### config.mk
export PLATFORM = ihp-sg13g2
export DESIGN_NAME = main_store_param_flat
export DESIGN_NICKNAME = d
export VERILOG_FILES = /design/src/rtl/main_store_param_if.sv /design/src/rtl/main_store_param.sv /design/src/flat_wrapper.sv
export SDC_FILE = /design/constraint.sdc
export NUM_CORES = 1
export LEC_CHECK = 0
export ABC_CLOCK_PERIOD_IN_PS = 10400
export BUFFER_PORTS_ARGS = -buffer_cell sg13g2_buf_1
export CAP_MARGIN = 20
export CORE_UTILIZATION = 40
export CTS_CLUSTER_SIZE = 6
export DETAILED_ROUTE_END_ITERATION = 8
export PLACE_DENSITY_LB_ADDON = 0.2
export SETUP_SLACK_MARGIN = 0.05
export SLEW_MARGIN = 10
export SYNTH_ARGS = -nofsm -noshare
export SYNTH_HDL_FRONTEND = slang
export SYNTH_SLANG_ARGS = --single-unit
### constraint.sdc
create_clock -name clk -period 10.4 [get_ports clk]
set_input_delay 2.08 -clock clk [delete_from_list [all_inputs] [get_ports clk]]
set_output_delay 2.08 -clock clk [all_outputs]
set_load 0.02 [all_outputs]
### src/rtl/main_store_param_if.sv
// main_store_param_if: request/response bundle for the parametrised main store.
//   master: drives read, write, address, data_i and clear. Receives data_o, valid, err and busy.
//   slave : the store itself, with the directions reversed.
// clk and rst are plain ports on the store and are not part of this bundle.
interface main_store_param_if #(
    parameter int DATA_W = 8,
    parameter int ADDR_W = 5
);
    logic              read;
    logic              write;
    logic [ADDR_W-1:0] address;
    logic [DATA_W-1:0] data_i;
    logic              clear;
    logic [DATA_W-1:0] data_o;
    logic              valid;
    logic              err;
    logic              busy;

    modport master (
        output read, write, address, data_i, clear,
        input  data_o, valid, err, busy
    );

    modport slave (
        input  read, write, address, data_i, clear,
        output data_o, valid, err, busy
    );
endinterface

### src/rtl/main_store_param.sv
// main_store_param: DATA_W x DEPTH word store.
//   - The store has a synchronous write.
//   - Reads are registered and take one cycle. The valid strobe marks each read result.
//   - The err strobe flags an out-of-range read.
//   - A clear sequencer zeroes one word per cycle.
// Ports:
//   clk : the single clock.
//   rst : asynchronous, active-high reset. It zeroes the array and all outputs.
//   bus : main_store_param_if.slave.
//     - Inputs: read, write, address, data_i, clear.
//     - Outputs: data_o, valid, err, busy.
// Build option: define MAIN_STORE_BYPASS_EN so that a same-cycle read and write
// forwards data_i to the read. Without it, the read returns the old word.
module main_store_param #(
    parameter int DATA_W = 8,
    parameter int ADDR_W = 5,
    parameter int DEPTH  = 32
) (
    input  logic                 clk,
    input  logic                 rst,
    main_store_param_if.slave    bus
);
    // One extra bit so DEPTH = 2**ADDR_W is representable without wrapping.
    localparam int CNT_W = ADDR_W + 1;
    localparam logic [CNT_W-1:0] DEPTH_C = CNT_W'(DEPTH);
    localparam logic [CNT_W-1:0] LAST_C  = CNT_W'(DEPTH - 1);

    typedef enum logic {
        IDLE  = 1'b0,
        CLEAR = 1'b1
    } state_t;

    state_t             state_q, state_d;
    logic [CNT_W-1:0]   cnt_q, cnt_d;
    logic [DATA_W-1:0]  mem_q [DEPTH];
    logic [DATA_W-1:0]  mem_d [DEPTH];
    logic [DATA_W-1:0]  data_o_q, data_o_d;
    logic               valid_q, valid_d;
    logic               err_q, err_d;
    logic               addr_ok;

    // Unsigned compare of the zero-extended address against the depth.
    assign addr_ok = ({1'b0, bus.address} < DEPTH_C);

    always_comb begin
        state_d  = state_q;
        cnt_d    = cnt_q;
        mem_d    = mem_q;
        data_o_d = data_o_q;
        valid_d  = 1'b0;
        err_d    = 1'b0;

        case (state_q)
            IDLE: begin
                if (bus.clear) begin
                    // clear wins. A read or write in this same cycle is dropped.
                    state_d = CLEAR;
                    cnt_d   = '0;
                end else begin
                    if (bus.read) begin
                        valid_d = 1'b1;
                        if (addr_ok) begin
`ifdef MAIN_STORE_BYPASS_EN
                            // Read and write share one address, so write=1 means a collision.
                            data_o_d = bus.write ? bus.data_i : mem_q[bus.address];
`else
                            data_o_d = mem_q[bus.address];
`endif
                        end else begin
                            data_o_d = '0;
                            err_d    = 1'b1;
                        end
                    end
                    if (bus.write && addr_ok) begin
                        mem_d[bus.address] = bus.data_i;
                    end
                end
            end

            CLEAR: begin
                mem_d[cnt_q[ADDR_W-1:0]] = '0;
                if (cnt_q == LAST_C) begin
                    state_d = IDLE;
                    cnt_d   = '0;
                end else begin
                    cnt_d = cnt_q + 1'b1;
                end
            end

            default: begin
                state_d = IDLE;
                cnt_d   = '0;
            end
        endcase
    end

    always_ff @(posedge clk or posedge rst) begin
        if (rst) begin
            state_q  <= IDLE;
            cnt_q    <= '0;
            data_o_q <= '0;
            valid_q  <= 1'b0;
            err_q    <= 1'b0;
            for (int i = 0; i < DEPTH; i++) begin
                mem_q[i] <= '0;
            end
        end else begin
            state_q  <= state_d;
            cnt_q    <= cnt_d;
            data_o_q <= data_o_d;
            valid_q  <= valid_d;
            err_q    <= err_d;
            for (int i = 0; i < DEPTH; i++) begin
                mem_q[i] <= mem_d[i];
            end
        end
    end

    assign bus.data_o = data_o_q;
    assign bus.valid  = valid_q;
    assign bus.err    = err_q;
    assign bus.busy   = (state_q == CLEAR);
endmodule

### src/flat_wrapper.sv
// flat-port wrapper written by rule: the top's interface ports become plain ports
module main_store_param_flat 
#(
    parameter int DATA_W = 8,
    parameter int ADDR_W = 5,
    parameter int DEPTH  = 32
)
  (clk, rst, bus_read, bus_write, bus_address, bus_data_i, bus_clear, bus_data_o, bus_valid, bus_err, bus_busy);
  main_store_param_if #(.DATA_W(DATA_W), .ADDR_W(ADDR_W)) bus_i ();
  input  logic clk;
  input  logic rst;
  input wire logic [$bits(bus_i.read)-1:0] bus_read;
  input wire logic [$bits(bus_i.write)-1:0] bus_write;
  input wire logic [$bits(bus_i.address)-1:0] bus_address;
  input wire logic [$bits(bus_i.data_i)-1:0] bus_data_i;
  input wire logic [$bits(bus_i.clear)-1:0] bus_clear;
  output wire logic [$bits(bus_i.data_o)-1:0] bus_data_o;
  output wire logic [$bits(bus_i.valid)-1:0] bus_valid;
  output wire logic [$bits(bus_i.err)-1:0] bus_err;
  output wire logic [$bits(bus_i.busy)-1:0] bus_busy;
  assign bus_i.read = bus_read;
  assign bus_i.write = bus_write;
  assign bus_i.address = bus_address;
  assign bus_i.data_i = bus_data_i;
  assign bus_i.clear = bus_clear;
  assign bus_data_o = bus_i.data_o;
  assign bus_valid = bus_i.valid;
  assign bus_err = bus_i.err;
  assign bus_busy = bus_i.busy;
  main_store_param #(.DATA_W(DATA_W), .ADDR_W(ADDR_W), .DEPTH(DEPTH)) u_core (.clk(clk), .rst(rst), .bus(bus_i));
endmodule
### ihp-sg13g2_excerpts/config.mk
# Some lines of ihp-sg13g2/config.mk
# A value set with ?= is a default, which the design's own settings replace.
export DONT_USE_CELLS += \
sg13g2_lgcp_1 \
sg13g2_sighold \
sg13g2_slgcp_1 \
sg13g2_dfrbp_2
export IO_PLACER_V ?= Metal2
export IO_PLACER_H ?= Metal3
export CORE_MARGIN ?= 17.5
export PLACE_DENSITY ?= 0.65
export MIN_ROUTING_LAYER    ?= Metal2
export MAX_ROUTING_LAYER    ?= Metal5
### ihp-sg13g2_excerpts/tech.lef
# Some lines of ihp-sg13g2/lef/sg13g2_tech.lef
LAYER Metal2
  TYPE ROUTING ;
  DIRECTION VERTICAL ;
  PITCH 0.48 ;
  WIDTH 0.20 ;
END Metal2
LAYER Metal3
  TYPE ROUTING ;
  DIRECTION HORIZONTAL ;
  PITCH 0.42 ;
  WIDTH 0.20 ;
END Metal3
LAYER Metal4
  TYPE ROUTING ;
  DIRECTION VERTICAL ;
  PITCH 0.48 ;
  WIDTH 0.20 ;
END Metal4
LAYER Metal5
  TYPE ROUTING ;
  DIRECTION HORIZONTAL ;
  PITCH 0.42 ;
  WIDTH 0.20 ;
END Metal5
# Some lines of ihp-sg13g2/lef/sg13g2_stdcell.lef
SITE CoreSite
  CLASS CORE ;
  SIZE 0.48 BY 3.78 ;
END CoreSite
### ihp-sg13g2_excerpts/setRC.tcl
# Some lines of ihp-sg13g2/setRC.tcl
# kohm/um and pF/um, for estimates until the routed wires are extracted.
set_layer_rc -layer Metal2 -resistance 2.53519E-03 -capacitance 1.69121E-04
set_layer_rc -layer Metal3 -resistance 1.54329E-03 -capacitance 1.82832E-04
set_layer_rc -layer Metal4 -resistance 6.31424E-04 -capacitance 1.66454E-04
set_layer_rc -layer Metal5 -resistance 6.84051E-04 -capacitance 8.57431E-05
set_wire_rc -signal -resistance 2.07259E-03 -capacitance 1.73072E-04
set_wire_rc -clock -resistance 2.48603E-03 -capacitance 1.44812E-04
### ihp-sg13g2_excerpts/cells.lib
/* Excerpt of the cell library that the flow read, with its values unchanged. Cells: for some kinds
   of gate, the type with the most total area after synthesis of run 1. Some cells of the worst
   setup path after layout of run 1 are included. Delay tables are given for some arcs of that path.
   Where several tables fit an arc's edges, the slowest sets its delay; tables that set no delay on
   this path are left out. The other tables are samples, cut to their first index points. Everything
   else is left out. */
/* ihp-sg13g2/lib/sg13g2_stdcell_typ_1p20V_25C.lib */
library (sg13g2_stdcell_typ_1p20V_25C) {
  delay_model : table_lookup;
  capacitive_load_unit (1,pf);
  leakage_power_unit : "1pW";
  time_unit : "1ns";
  voltage_unit : "1V";
  nom_temperature : 25;
  nom_voltage : 1.2;
  operating_conditions (sg13g2_stdcell_typ_1p20V_25C) {
    process : 1;
    temperature : 25;
    voltage : 1.2;
  }
  power_lut_template (POWER_7x7ds1) {
    variable_1 : input_transition_time;
    variable_2 : total_output_net_capacitance;
  }
  lu_table_template (TIMING_DELAY_7x7ds1) {
    variable_1 : input_net_transition;
    variable_2 : total_output_net_capacitance;
  }
  power_lut_template (passive_POWER_7x1ds1) {
    variable_1 : input_transition_time;
  }
  cell (sg13g2_a22oi_1) {
    area : 10.8486;
    cell_leakage_power : 138.865;
    pin (Y) {
      direction : "output";
      function : "!((A1*A2)+(B1*B2))";
      max_capacitance : 0.3;
    }
    pin (A1) {
      direction : "input";
      capacitance : 0.00310361;
      rise_capacitance : 0.00308057;
      fall_capacitance : 0.00312665;
    }
    pin (A2) {
      direction : "input";
      capacitance : 0.00309569;
      rise_capacitance : 0.00314706;
      fall_capacitance : 0.00304433;
    }
    pin (B1) {
      direction : "input";
      capacitance : 0.00303787;
      rise_capacitance : 0.00317505;
      fall_capacitance : 0.0029007;
    }
    pin (B2) {
      direction : "input";
      capacitance : 0.00301539;
      rise_capacitance : 0.00307879;
      fall_capacitance : 0.002952;
    }
  }
  cell (sg13g2_buf_1) {
    area : 7.2576;
    pin (X) {
      direction : "output";
      function : "A";
      max_capacitance : 0.3;
      timing () {
        related_pin : "A";
        timing_sense : positive_unate;
        timing_type : combinational;
        cell_rise (TIMING_DELAY_7x7ds1) {
          index_1 ("0.0186, 0.0966, 0.174, 0.3294, 0.6408, 1.263, 2.5074");
          index_2 ("0.001, 0.0234, 0.039, 0.0648, 0.108, 0.18, 0.3");
          values ( \
            "0.0497009, 0.115315, 0.158891, 0.230819, 0.350969, 0.551218, 0.884669", \
            "0.0829743, 0.149228, 0.192875, 0.26469, 0.385024, 0.585176, 0.91895", \
            "0.103788, 0.170779, 0.214343, 0.286279, 0.406452, 0.606907, 0.940268", \
            "0.132908, 0.202704, 0.246186, 0.317797, 0.437829, 0.63809, 0.971759", \
            "0.172056, 0.249008, 0.292117, 0.363637, 0.483223, 0.683356, 1.01661", \
            "0.224761, 0.315172, 0.358203, 0.429152, 0.5489, 0.747993, 1.08054", \
            "0.295565, 0.406667, 0.45348, 0.525325, 0.64542, 0.845755, 1.1786" \
          );
        }
      }
    }
    pin (A) {
      direction : "input";
      capacitance : 0.00226339;
      rise_capacitance : 0.00229273;
      fall_capacitance : 0.00223405;
    }
  }
  cell (sg13g2_dfrbpq_1) {
    area : 48.9888;
    cell_leakage_power : 510.516;
    pin (Q) {
      direction : "output";
      function : "IQ";
      max_capacitance : 0.3;
    }
    pin (CLK) {
      direction : "input";
      capacitance : 0.00276968;
      rise_capacitance : 0.00296935;
      fall_capacitance : 0.00253673;
      internal_power () {
        rise_power (passive_POWER_7x1ds1) {
          index_1 ("0.0186, 0.0966, 0.174");
          values ( \
            "0.0110468, 0.0106605, 0.0106869" \
          );
        }
      }
    }
    pin (D) {
      direction : "input";
      capacitance : 0.00141962;
      rise_capacitance : 0.00140953;
      fall_capacitance : 0.00142972;
    }
    pin (RESET_B) {
      direction : "input";
      capacitance : 0.00508666;
      rise_capacitance : 0.00509659;
      fall_capacitance : 0.00507838;
    }
    ff (IQ,IQN) {
      clear : "RESET_B'";
      clocked_on : "CLK";
      next_state : "D";
    }
  }
  cell (sg13g2_mux4_1) {
    area : 38.1024;
    cell_leakage_power : 464.975;
    pin (X) {
      direction : "output";
      function : "(A0*(!S0*!S1))+(A1*(S0*!S1))+(A2*(!S0*S1))+(A3*(S0*S1))";
      max_capacitance : 0.3;
      timing () {
        related_pin : "S0";
        timing_sense : negative_unate;
        timing_type : combinational;
        when : "(A2 * !A3 * S1)";
        cell_fall (TIMING_DELAY_7x7ds1) {
          index_1 ("0.0186, 0.0966, 0.174, 0.3294, 0.6408, 1.263, 2.5074");
          index_2 ("0.001, 0.0234, 0.039, 0.0648, 0.108, 0.18, 0.3");
          values ( \
            "0.194835, 0.275779, 0.316005, 0.376246, 0.473544, 0.633285, 0.898353", \
            "0.234428, 0.315231, 0.355565, 0.416041, 0.513167, 0.672991, 0.938279", \
            "0.259685, 0.3404, 0.380296, 0.440952, 0.538142, 0.697789, 0.963171", \
            "0.296848, 0.377372, 0.417106, 0.477745, 0.574825, 0.734406, 0.999884", \
            "0.352369, 0.433161, 0.472763, 0.533236, 0.630368, 0.789764, 1.05485", \
            "0.432988, 0.514317, 0.554269, 0.61458, 0.711835, 0.871289, 1.13639", \
            "0.545097, 0.628162, 0.66899, 0.729649, 0.827378, 0.987331, 1.25271" \
          );
        }
      }
    }
    pin (A0) {
      direction : "input";
      capacitance : 0.0027824;
      rise_capacitance : 0.00282588;
      fall_capacitance : 0.00273892;
    }
    pin (A1) {
      direction : "input";
      capacitance : 0.00275974;
      rise_capacitance : 0.00280055;
      fall_capacitance : 0.00271894;
    }
    pin (A2) {
      direction : "input";
      capacitance : 0.00278105;
      rise_capacitance : 0.0028228;
      fall_capacitance : 0.0027393;
    }
    pin (A3) {
      direction : "input";
      capacitance : 0.00284281;
      rise_capacitance : 0.00288339;
      fall_capacitance : 0.00280222;
    }
    pin (S0) {
      direction : "input";
      capacitance : 0.00824878;
      rise_capacitance : 0.00983066;
      fall_capacitance : 0.0066669;
    }
    pin (S1) {
      direction : "input";
      capacitance : 0.00501805;
      rise_capacitance : 0.0050733;
      fall_capacitance : 0.0049628;
    }
  }
  cell (sg13g2_nand2_1) {
    area : 7.2576;
    cell_leakage_power : 81.2456;
    pin (Y) {
      direction : "output";
      function : "!(A*B)";
      max_capacitance : 0.3;
    }
    pin (A) {
      direction : "input";
      capacitance : 0.00288593;
      rise_capacitance : 0.00292764;
      fall_capacitance : 0.00284422;
    }
    pin (B) {
      direction : "input";
      capacitance : 0.00297812;
      rise_capacitance : 0.00309603;
      fall_capacitance : 0.0028602;
    }
  }
  cell (sg13g2_o21ai_1) {
    area : 9.072;
    cell_leakage_power : 126.64;
    pin (Y) {
      direction : "output";
      function : "!((A1+A2)*B1)";
      max_capacitance : 0.3;
      internal_power () {
        related_pin : "B1";
        rise_power (POWER_7x7ds1) {
          index_1 ("0.0186, 0.0966, 0.174");
          index_2 ("0.001, 0.0234, 0.039");
          values ( \
            "0.00172614, 0.00224959, 0.00224182", \
            "0.00156982, 0.00200902, 0.00204874", \
            "0.00172095, 0.00186158, 0.00200056" \
          );
        }
      }
    }
    pin (A1) {
      direction : "input";
      capacitance : 0.00337155;
      rise_capacitance : 0.00346418;
      fall_capacitance : 0.00327892;
    }
    pin (A2) {
      direction : "input";
      capacitance : 0.0033406;
      rise_capacitance : 0.00352754;
      fall_capacitance : 0.00315366;
    }
    pin (B1) {
      direction : "input";
      capacitance : 0.00320963;
      rise_capacitance : 0.00329962;
      fall_capacitance : 0.00311964;
    }
  }
}
# Word level (Yosys, flattened, before mapping)
# Index checks and enable logic that the tools add are counted.
# word_totals
out_inout_bits	11
inputBits	18
regBits	272
# classes
add_sub_neg	1
n_reduce_logical	4
n_lt_le_gt_ge	4
n_bitwise	6
n_mux	20
n_eq_ne	4
# op_table
operator	count
$mux 256	2
$pmux 256 s2	1
$and 256x256->256	1
$bwmux 256	1
$not 256->256	1
$demux 8 s5	2
$bmux 8 s5	1
$mux 8	4
$ge 6x6->1 const B	2
$lt 6x1->1 const B	2
$mux 6	2
$not 5->6	2
$pmux 6 s2	1
$add 6x1->6 const B	1
$eq 6x5->1 const B	1
$ne 2x2->1 const B	3
$mux 1	5
$reduce_and 3->1	1
$logic_and 1x1->1	2
$not 1->1	2
$pmux 1 s2	1
$reduce_and 2->1	1

# Depth between registers and ports, before layout
# Gate-level depths: netlist of run 1.
# logic_depth
depth_word	9
mapped_depth	9
depth_no_buf	6

# Worst setup path after synthesis of run 1
# Ideal clock, no wire load.
# synth_timing
path_kind	input to register
from	in bus_address[0]
to	reg u_core.data_o_q[7], in the netlist u_core.bus.data_o[7]
t_arrival_ns	2.863
n_path_buf	4
required_ns	10.270
cell_stages	7
setup_slack_ns	7.407
path_cell_list	buf_8 buf_16 buf_8 buf_4 mux4_1 a221oi_1 a22oi_1
# synth_between
elab_chain_cells	4
# synth_rtl
element	line	rtl
start, declared	flat_wrapper.sv:14	input wire logic [$bits(bus_i.address)-1:0] bus_address;
$not 5->6 (not written as such)	main_store_param.sv:67	data_o_d = mem_q[bus.address];
$bmux 8 s5	main_store_param.sv:67	
$mux 8 (not written as such) (2 in a row)	main_store_param.sv:67	
end signal, assigned	main_store_param.sv:110	data_o_q <= data_o_d;
end, declared	main_store_param.sv:37	logic [DATA_W-1:0] data_o_q, data_o_d;
# Every way passes these cells. The select of a mux whose other input is x is not followed.
# A chain may end at the register's enable or synchronous reset.

# Worst setup path in the final report of run 1
# layout_timing
from	in bus_address[0]
to	reg u_core.data_o_q[3], in the netlist u_core.bus.data_o[3]
# Same word-level chain as after synthesis.

# Use of the excerpt's cells after synthesis of run 1
# synth_cell_usage
cell	count	total_area_um2
dfrbpq_1	272	13325.0
o21ai_1	265	2404.1
nand2_1	281	2039.4
mux4_1	41	1562.2
a22oi_1	52	564.1
buf_1	30	217.7
other types (30)	333	3931.8
all cells	1274	24044.3

# Cell delays on the worst setup path of the routed design of run 1
# Loads are pin plus wire capacitance. Wire resistance can move a delay away from a plain table lookup.
# layout_path_start
path_kind	input to register
input_arrival_ns	2.0800
# layout_path_arcs
cell	pins	edges	wire_delay_in_ns	in_slew_ns	load_pF	arc_delay_ns
buf_1	A to X	rise to rise	0.0003	0.0005	0.0197	0.0965
buf_1	A to X	rise to rise	0.0003	0.0873	0.0653	0.2605
buf_1	A to X	rise to rise	0.0024	0.2698	0.0621	0.2958
buf_1	A to X	rise to rise	0.0036	0.2576	0.0382	0.2289
buf_1	A to X	rise to rise	0.0009	0.1620	0.0750	0.3102
mux4_1	S0 to X	rise to fall	0.0014	0.3089	0.0045	0.3044
mux2_1	A0 to X	fall to fall	0.0000	0.0473	0.0196	0.1705
o21ai_1	A2 to Y	fall to rise	0.0005	0.0851	0.0048	0.1113
a22oi_1	B1 to Y	rise to fall	0.0000	0.0901	0.0068	0.0895
# layout_path_end
t_arrival_ns	3.9572
required_ns	10.5863
setup_slack_ns	6.6291

==> summary.txt, run 1 <==
Status - completed
Dpl cell area - 23820 um^2
DR WL/cell - 42.57 um
CTS tree - done
Pin count of the biggest net entering global routing - 9
VDD IR max - 0.001522 V
Crit path capture - u_core.bus.data_o[3]
Port bufs - 27
Worst Path Required - 10.59 ns
Final Critical Period - 3.771 ns
Syn. warnings - 1
Max-fanout violation count - 0
# DRC - 0
Post-Layout Cell Count - 1376
Reg-to-reg critical path startpoint - u_core.bus.busy
First-pass GRT wire length - 85850 um
Tightest Pin Transition - 0.7539 ns
Reg2Reg Depth - 6
Fin. Hold Viols - 0
Initial DRT Pass Iterations - 5
Hold WC Path Type - reg -> reg
Post-synthesis average cell area - 18.87 um^2
Number of tapcells - 0
Layout filler cell count - 3473
Vias/cell - 7.585
Critical Path Start - bus_address[0]
Max-slew violations - 0
Mapped cell area - 24050 um^2
Worst setup SP type - input pin
Share of layout cells above drive strength 1 - 7.340%
Reg clk slew, reported paths - 0.03 ns
Synth unique cells - 36
Gate count after technology mapping - 1274
DRT iter0 DRCs - 632
Main flop type after synthesis - dfrbpq_1
Post-route setup TNS - 0 ns
R2R Setup Slk - 8.35 ns
CTS H-tree lvls - 3
CTS Sinks - 272
Initial Util - 40.60%
PwrDens - 109.1 nW/um^2
Root Driver - buf_8
Unrepaired setup endpoints after global routing - false
Placed cells - 1318
Final period utilization - 36.26%
Layout Nets - 1393
Seq/Total Area, Yosys - 55.42%
Final Util - 44.28%
Commonest non-fill, non-tap cell in the layout - nand2_1
Die Span X - 280.2 um
Slew headroom - 69.93%
Finished Cell Area - 26220 um^2
Most frequent cells in the layout - nand2_1 (281), dfrbpq_1 (272), o21ai_1 (265)
Inserted Diodes - 0
Cts-stage hold buffer count - 0
Die Area - 78500 um^2
Number of global-route vias before repair - 10820
Drt total wl - 58580 um
CP Class - in -> reg
Cts repair resizes - 0
Core area - 59220 um^2
P_leak - 2.214 uW
Area contributors post-synth - dfrbpq_1 (55%), o21ai_1 (10%), nand2_1 (8.5%)
IO Pins - 29
Synth area leader - dfrbpq_1
Die height - 280.2 um
Cts bufs inserted - 55
Worst Clk Skew - 0.01200 ns
Fmax - 0.2652 GHz
Gr usage total - 9.750%
Detailed Place HPWL - 43540 um
Gpl congestion - 0.5453
CP endpoint kind - flop
Routed Antenna Nets - 0
Skew-Pair Late Insertion Delay - 0.32 ns
Reg2Reg Capture Point - u_core.mem_q[61]
Yosys reg bits - 272
Crit path max fanout - 8
Clock tree buffer depth - 3
Vias - 10440
Fin Hold WS - 0.2695 ns
Cell Rows - 64
Gr ovfl total - 0
Postcts setup bufs - 0
Initial antenna violation count - 0
Maximum capacitance violations - 0
Top-area cell type share of the netlist area - 55.42%
Final setup vio count - 0
Critical path arrival - 3.96 ns
Net Count, Synth - 1292
Area Growth Syn to Fin - 9.054%
-- state kept, by name, summed over array words and instances (netlist names) --
register and cells:
u_core.bus.busy 1, u_core.bus.data_o 8, u_core.bus.valid 1, u_core.cnt_q 6, u_core.mem_q 256
-- layout make-up --
cell class | instances | area [um^2] | share of cell area, %
tie cells | 1 | 7.258 | 0.02768
clock buffers | 57 | 2390 | 9.112
flip-flops and latches | 272 | 13330 | 50.81
multi-input cells | 867 | 9232 | 35.20
repair buffers | 157 | 1139 | 4.345
clock inverters | 1 | 10.89 | 0.04151
inverters | 21 | 119.8 | 0.4567
-- power by group --
group	internal [uW]	switching, uW
registers	1500	32.7
clock network	730	348
logic	72.6	179
total	2300	559
-- cell usage after synthesis (all sizes together), types with 7 or more instances --
cell type  count
buf          113
mux4          41
inv           21
nor2b         16
nand3         36
a22oi         52
nand2b        11
dfrbpq       272
and2           7
nor2          22
nand4         13
o21ai        265
nand2        312
mux2          44
nor3          18
-- metal layers --
metal	share of wire (%)	routed length [um]	up-vias	GRT usage, %
Metal2	47	27540	5256	21.62
Metal1	-	-	4910	-
Metal4	3.6	2123	5	0.3126
Metal5	0.031	18	-	0
Metal3	49	28900	266	17.41
-- worst min path at each step --
| stage | startpoint | endpoint | slack (ns) | cells past startpoint |
|---|---|---|---|---|
| after floorplan | u_core.cnt_q[5] | u_core.cnt_q[5] | 0.26 | 1 |
| after CTS | u_core.cnt_q[5] | u_core.cnt_q[5] | 0.27 | 1 |
| after detailed placement | u_core.cnt_q[5] | u_core.cnt_q[5] | 0.27 | 1 |
| after global placement | u_core.cnt_q[5] | u_core.cnt_q[5] | 0.27 | 1 |
| final | u_core.cnt_q[5] | u_core.cnt_q[5] | 0.27 | 1 |
| after global routing | u_core.cnt_q[5] | u_core.cnt_q[5] | 0.28 | 1 |
-- cells by family (layout without fill, tap and decap cells) --
kind of cell    count (synthesis)  count (layout)  synth area share, %
compound gates                328             328                12.87
other cells                     1               1              0.03018
mux                            85              85                9.817
simple gates                  453             453                15.64
flops                         272             272                55.42
buf+inv                       134             236                6.165
xor+xnor                        1               1              0.06037
-- critical path: stages --
cell	delay [ns]
buf_1	0.10
buf_1	0.26
buf_1	0.30
buf_1	0.23
buf_1	0.31
mux4_1	0.30
mux2_1	0.17
o21ai_1	0.11
a22oi_1	0.09
-- stage by stage --
stage          setup WS [ns]  power [uW]
6_report               6.629        2860
5_1_grt                6.595        2923
4_1_cts                6.689        2857
3_5_place_dp           6.333        1789
3_3_place_gp           6.402        1787
2_1_floorplan          3.520        1733
Power figures use the tool's default switching activity.
==> run 2: changes to the inputs <==
--- a/config.mk
+++ b/config.mk
@@ -5,7 +5,7 @@
 export SDC_FILE = /design/constraint.sdc
 export NUM_CORES = 1
 export LEC_CHECK = 0
-export ABC_CLOCK_PERIOD_IN_PS = 10400
+export ABC_CLOCK_PERIOD_IN_PS = 3230
 export BUFFER_PORTS_ARGS = -buffer_cell sg13g2_buf_1
 export CAP_MARGIN = 20
 export CORE_UTILIZATION = 40
==> constraint.sdc (replaced) <==
create_clock -name clk -period 3.23 [get_ports clk]
set_input_delay 0.646 -clock clk [delete_from_list [all_inputs] [get_ports clk]]
set_output_delay 0.646 -clock clk [all_outputs]
set_load 0.02 [all_outputs]
==> run 2 against run 1 <==
Net effect:
- sequential cell count stayed put
- clock-buffer cell count is the same
- register-to-register slack got worse by 7.0 ns
- clock power rose to 3.2 times the previous value
- power rose to 3.2 times the previous value
- cell area grew 0.31%
- clock skew shrank 0.0033 ns
- critical endpoint is now u_core.mem_q[71]
- largest power group unchanged
==> summary.txt, run 2 (synthesis gave the netlist of run 1 again) <==
Slowest stage cell, crit path - nor2_1
Cts repair resizes - 0 (unchanged)
Finished Cell Area - 26310 um^2 (+0.31%)
Worst Path Required - 3.41 ns (-7.18 ns)
Hold path cells - 1 (unchanged)
Post-route setup TNS - 0 ns (unchanged)
Reg-to-reg critical path startpoint - u_core.bus.busy
Most frequent cells in the layout - nand2_1 (281), dfrbpq_1 (272), o21ai_1 (265)
CTS H-tree lvls - 3 (unchanged)
Initial DRT Pass Iterations - 4 (-1)
Area Growth Syn to Fin - 9.394%
Vias/cell - 7.367 (-2.9%)
Number of tapcells - 0 (unchanged)
Commonest non-fill, non-tap cell in the layout - nand2_1
R2R Setup Slk - 1.33 ns (-7.02 ns)
CP cell instances - buf_1, nand2b_1, buf_1, nor2_1, buf_1, nand2_2, o21ai_1
P_leak - 2.208 uW (-0.28%)
Layout Nets - 1401 (+0.57%)
Largest reg by FF count - u_core.mem_q
Layout filler cell count - 3488 (+0.43%)
Die Span X - 280.2 um (unchanged)
Max-slew violations - 0 (unchanged)
Net Sw Power - 1804 uW (+220%)
VDD IR max - 0.008893 V (+480%)
Slew headroom - 74.80% (+4.9 points)
Gpl congestion - 0.5190 (-4.8%)
Port bufs - 27 (unchanged)
Reg2Reg Capture Point - u_core.mem_q[20]
# DRC - 0 (unchanged)
Max-fanout violation count - 0 (unchanged)
Power share of the sequential group - 53.6% (about the same)
Gr usage total - 9.616% (-0.13 points)
Highest Signal Layer - Metal5
Switching Share - 19.59% (+0.043 points)
Core area - 59220 um^2 (unchanged)
Fmax - 0.4766 GHz
Pin count of the biggest net entering global routing - 9 (unchanged)
Postcts setup bufs - 0 (unchanged)
Tightest Pin Transition - 0.6318 ns (-0.1220 ns)
DRT iter0 DRCs - 630 (-0.32%)
Dpl cell area - 23900 um^2 (+0.34%)
Cts-stage hold buffer count - 0 (unchanged)
Clock tree buffer depth - 3 (unchanged)
Cell Rows - 64 (unchanged)
Share of layout cells above drive strength 1 - 7.803% (+0.46 points)
Gr ovfl total - 0 (unchanged)
Hold_sp - u_core.cnt_q[5]
Worst setup SP type - input pin
Wl on Metal2 - 27160 um (-1.4%)
IO Pins - 29 (unchanged)
Root Driver - buf_8
Maximum capacitance violations - 0 (unchanged)
First-pass GRT wire length - 84740 um (-1.3%)
DR WL/cell - 41.60 um (-2.3%)
Initial Util - 40.60% (unchanged)
Cts bufs inserted - 55 (unchanged)
Crit-path most repeated cell - buf_1
CTS Sinks - 272 (unchanged)
Biggest cell delay along the critical path - 0.53 ns (+0.22 ns)
Crit path max fanout - 8 (unchanged)
Routed wl Metal4 - 1727 um (-19%)
Number of global-route vias before repair - 10700 (-1.1%)
Skew-Pair Late Insertion Delay - 0.32 ns (about the same)
Internal power - 7403 uW (+220%)
CP delay by family, top - simple AND/OR/NAND/NOR gates
Status - completed
Initial antenna violation count - 0 (unchanged)
Power share of the clock group - 37.7% (about the same)
PwrDens - 350.1 nW/um^2 (+220%)
Final period utilization - 64.96%
Final Critical Period - 2.098 ns
CTS tree - done
Fin. Hold Viols - 0 (unchanged)
Routed wl Metal3 - 28520 um (-1.3%)
Drt total wl - 57570 um (-1.7%)
CP Class - in -> reg
Reg2Reg Depth - 6 (unchanged)
Detailed Place HPWL - 42430 um (-2.5%)
Die Area - 78500 um^2 (unchanged)
Critical path buffer and inverter count - 3 (-2)
Largest register FFs - 256 (unchanged)
Routed Antenna Nets - 0 (unchanged)
Vias - 10200 (-2.3%)
Die height - 280.2 um (unchanged)
Final setup vio count - 0 (unchanged)
Worst Clk Skew - 0.008696 ns (-0.003305 ns)
Hold EP - u_core.cnt_q[5]
Unrepaired setup endpoints after global routing - false
Hold WC Path Type - reg -> reg
Inserted Diodes - 0 (unchanged)
Reg clk slew, reported paths - 0.02 ns (about the same)
CP endpoint kind - flop
Logic pwr share - 8.8% (about the same)
Critical path arrival - 2.28 ns (-1.68 ns)
## run 2: power by group through the flow
stage / logic (uW) / registers [uW] / clock network, uW
after global routing: 878 / 4940 / 3600
final: 809 / 4930 / 3470
after global placement: 791 / 4960 / 0
after CTS: 802 / 4930 / 3470
after detailed placement: 801 / 4960 / 0
after floorplan: 601 / 4940 / 0
## run 2: how the worst max path moves through the flow
stage	from	end	depth (start not counted)
floorplan	rst	u_core.bus.busy	1
global placement	bus_address[3]	u_core.mem_q[57]	8
detailed placement	bus_address[3]	u_core.mem_q[58]	8
CTS	bus_address[3]	u_core.mem_q[58]	8
global route	bus_address[3]	u_core.mem_q[161]	7
finish	bus_clear	u_core.mem_q[71]	7
## run 2: metal layers
layer / track usage (%) / vias up
Metal5: 0.07099 / -
Metal4: 0.1206 / 12
Metal3: 17.14 / 229
Metal2: 21.46 / 5029
Metal1: - / 4926
## run 2: per-stage QoR
stage	worst slack [ns]	hold slack [ns]	power (uW)	std cells	utilization (%)
2_1_floorplan	0.05395	0.2552	5546	1274	-
3_3_place_gp	0.8670	0.2662	5756	1326	40.36
3_5_place_dp	0.8576	0.2673	5765	1326	40.36
4_1_cts	1.202	0.2750	9206	1384	44.42
5_1_grt	1.062	0.2839	9426	1384	44.42
6_report	1.132	0.2740	9209	1384	44.42
## run 2: area by class of cell
cell class	count	area, um^2	area share (%)
Sequential cell	272	13330	50.66
Multi-Input combinational cell	867	9232	35.09
Clock buffer	57	2390	9.084
Timing Repair Buffer	165	1219	4.635
Inverter	21	121.6	0.4621
Clock inverter	1	10.89	0.04138
Tie cell	1	7.258	0.02759
## run 2: worst reg2reg max path: stages (launching register included)
cell and delay [ns]:
dfrbpq_1 0.24, inv_1 0.17, buf_1 0.28, nand2_1 0.42, buf_1 0.29, buf_1 0.24
o21ai_1 0.13
==> run 3: changes to the inputs <==
--- a/config.mk
+++ b/config.mk
@@ -5,7 +5,8 @@
 export SDC_FILE = /design/constraint.sdc
 export NUM_CORES = 1
 export LEC_CHECK = 0
-export ABC_CLOCK_PERIOD_IN_PS = 3230
+export ABC_AREA = 1
+export ABC_CLOCK_PERIOD_IN_PS = 1800
 export BUFFER_PORTS_ARGS = -buffer_cell sg13g2_buf_1
 export CAP_MARGIN = 20
 export CORE_UTILIZATION = 40
==> constraint.sdc (replaced) <==
create_clock -name clk -period 1.8 [get_ports clk]
set_input_delay 0.36 -clock clk [delete_from_list [all_inputs] [get_ports clk]]
set_output_delay 0.36 -clock clk [all_outputs]
set_load 0.02 [all_outputs]
==> run 3 against run 2 <==
Net effect:
- synthesized cell count increased by 30%
- clock-buffer cell count stayed put
- utilization up 1.8 points
- combinational power rose to 3.3 times the previous value
- clock skew up 0.0058 ns
- first-iteration DRC count increased by 21%
- non-clock buffer count is 105 higher
- largest cell class unchanged
- largest power group unchanged
==> summary.txt, run 3 <==
Cts bufs inserted - 55 (unchanged)
Final period utilization - 85.70%
Post-synth top cells - nand2_1 (508), o21ai_1 (275), dfrbpq_1 (272)
Unrepaired setup endpoints after global routing - false
Most frequent cell after synthesis - nand2_1
Hold WC Path Type - reg -> reg
Gate count after technology mapping - 1650 (+30%)
Synth unique cells - 26 (-28%)
Gr usage total - 10.19% (+0.57 points)
Syn. warnings - 1 (unchanged)
Mapped cell area - 25080 um^2 (+4.3%)
Pin count of the biggest net entering global routing - 9 (unchanged)
Cell Rows - 65 (+1.6%)
Routed wl Metal4 - 2584 um (+50%)
Post-synthesis average cell area - 15.20 um^2 (-19%)
Final setup vio count - 0 (unchanged)
Inserted Diodes - 0 (unchanged)
Area Growth Syn to Fin - 13.26%
Routed Antenna Nets - 0 (unchanged)
Gpl congestion - 0.4801 (-7.5%)
Top-area cell type share of the netlist area - 53.13% (-2.3 points)
Fin. Hold Viols - 0 (unchanged)
Commonest non-fill, non-tap cell in the layout - nand2_1
Share of layout cells above drive strength 1 - 9.710% (+1.9 points)
Vias/cell - 6.564 (-11%)
CP endpoint kind - flop
Root Driver - buf_8
P_leak - 2.208 uW (about the same)
Cts repair resizes - 0 (unchanged)
Max-slew violations - 0 (unchanged)
# DRC - 0 (unchanged)
Largest register FFs - 256 (unchanged)
Net Count, Synth - 1668 (+29%)
Worst Clk Skew - 0.01448 ns (+0.005784 ns)
Largest reg by FF count - u_core.mem_q
Reg clk slew, reported paths - 0.02 ns (about the same)
DR WL/cell - 34.04 um (-18%)
Port bufs - 27 (unchanged)
Die Area - 81450 um^2 (+3.8%)
Critical path arrival - 1.74 ns (-0.54 ns)
First-pass GRT wire length - 94020 um (+11%)
Fin Hold WS - 0.2734 ns (-0.0005430 ns)
Drt total wl - 63450 um (+10%)
Slew headroom - 82.04% (+7.2 points)
DRT iter0 DRCs - 761 (+21%)
IO Pins - 29 (unchanged)
Synth area leader - dfrbpq_1
Clock tree buffer depth - 3 (unchanged)
Skew-Pair Late Insertion Delay - 0.33 ns (about the same)
Gr ovfl total - 0 (unchanged)
Post-route setup TNS - 0 ns (unchanged)
Crit path max fanout - 8 (unchanged)
Max-fanout violation count - 0 (unchanged)
VDD IR max - 0.01776 V (+100%)
Maximum capacitance violations - 0 (unchanged)
Initial antenna violation count - 0 (unchanged)
PwrDens - 625.4 nW/um^2 (+79%)
CP Class - in -> reg
Area contributors post-synth - dfrbpq_1 (53%), nand2_1 (15%), o21ai_1 (9.9%)
CTS H-tree lvls - 3 (unchanged)
Cts-stage hold buffer count - 0 (unchanged)
Core area - 61440 um^2 (+3.8%)
Vias - 12240 (+20%)
Fmax - 0.6483 GHz
Main flop type after synthesis - dfrbpq_1
Tightest Pin Transition - 0.4503 ns (-0.1816 ns)
Die height - 285.4 um (+1.9%)
CTS tree - done
Initial Util - 40.82% (+0.21 points)
Yosys reg bits - 272 (unchanged)
Most frequent cells in the layout - nand2_1 (508), o21ai_1 (275), dfrbpq_1 (272)
Number of global-route vias before repair - 12460 (+16%)
Seq/Total Area, Yosys - 53.13% (-2.3 points)
Status - completed
Worst setup SP type - input pin
CTS Sinks - 272 (unchanged)
Initial DRT Pass Iterations - 5 (+1)
Postcts setup bufs - 0 (unchanged)
Number of tapcells - 0 (unchanged)
Routed wl Metal3 - 29670 um (+4.0%)
Die Span X - 285.4 um (+1.9%)
Worst Path Required - 1.99 ns (-1.42 ns)
Layout Nets - 1881 (+34%)
Final Critical Period - 1.543 ns
Wl on Metal2 - 31140 um (+15%)
Detailed Place HPWL - 47880 um (+13%)
Layout filler cell count - 3711 (+6.4%)
## run 3: critical path, cell delays in order
cell     delay, ns
buf_1         0.22
buf_1         0.19
buf_1         0.23
buf_1         0.14
nand3_1       0.08
nand2_1       0.07
nor2_1        0.05
nor2b_1       0.13
nor2_1        0.11
nand3_1       0.06
nor2b_1       0.04
nor2b_1       0.06
## run 3: power breakdown
| group | switching (uW) | internal [uW] |
|---|---|---|
| sequential | 210 | 8670 |
| clock | 2020 | 4220 |
| combinational | 1970 | 670 |
## run 3: final cells by class
cell class / count / area (um^2) / share of cell area, %
sequential: 272 / 13330 / 46.91
clock inverter: 1 / 10.89 / 0.03832
inverter: 27 / 206.8 / 0.7282
multi-input combinational: 1236 / 10230 / 36.02
timing repair buffer: 270 / 2235 / 7.869
tie: 1 / 7.258 / 0.02555
clock buffer: 57 / 2390 / 8.412
## run 3: through the flow
stage	util [%]	cells	setup WS, ns	total power [uW]	area [um^2]
5_1_grt	46.23	1864	0.1154	18270	28410
4_1_cts	46.23	1864	0.2464	17740	28410
6_report	46.23	1864	0.2574	17770	28410
3_5_place_dp	42.32	1806	-0.05167	11550	26010
2_1_floorplan	-	1650	0.5345	10500	25090
3_3_place_gp	42.32	1806	-0.06177	11550	26010
## run 3: worst paths after layout
kind                       cells past startpoint                   end  slack (ns)            start
hold reg to reg                                2       u_core.cnt_q[5]        0.27  u_core.cnt_q[5]
hold / removal                                 2       u_core.cnt_q[5]        0.27  u_core.cnt_q[5]
setup / recovery                              12  u_core.bus.data_o[5]        0.26   bus_address[0]
min in group asynchronous                      3       u_core.mem_q[5]        0.41              rst
setup reg to reg                               7  u_core.bus.data_o[3]        0.26  u_core.bus.busy
max in group asynchronous                      5     u_core.mem_q[171]        0.86              rst
## run 3: cells by family after synthesis
| group | Yosys count | share of synthesized area, % |
|---|---|---|
| compound gates | 316 | 11.71 |
| other cells | 1 | 0.02894 |
| buf+inv | 141 | 6.048 |
| simple gates | 920 | 29.08 |
| flops | 272 | 53.13 |
## run 3: metal layers
| layer | GRT usage, % | share of wire (%) |
|---|---|---|
| Metal5 | 0 | 0.10 |
| Metal4 | 0.2420 | 4.1 |
| Metal3 | 17.23 | 47 |
| Metal2 | 23.87 | 49 |
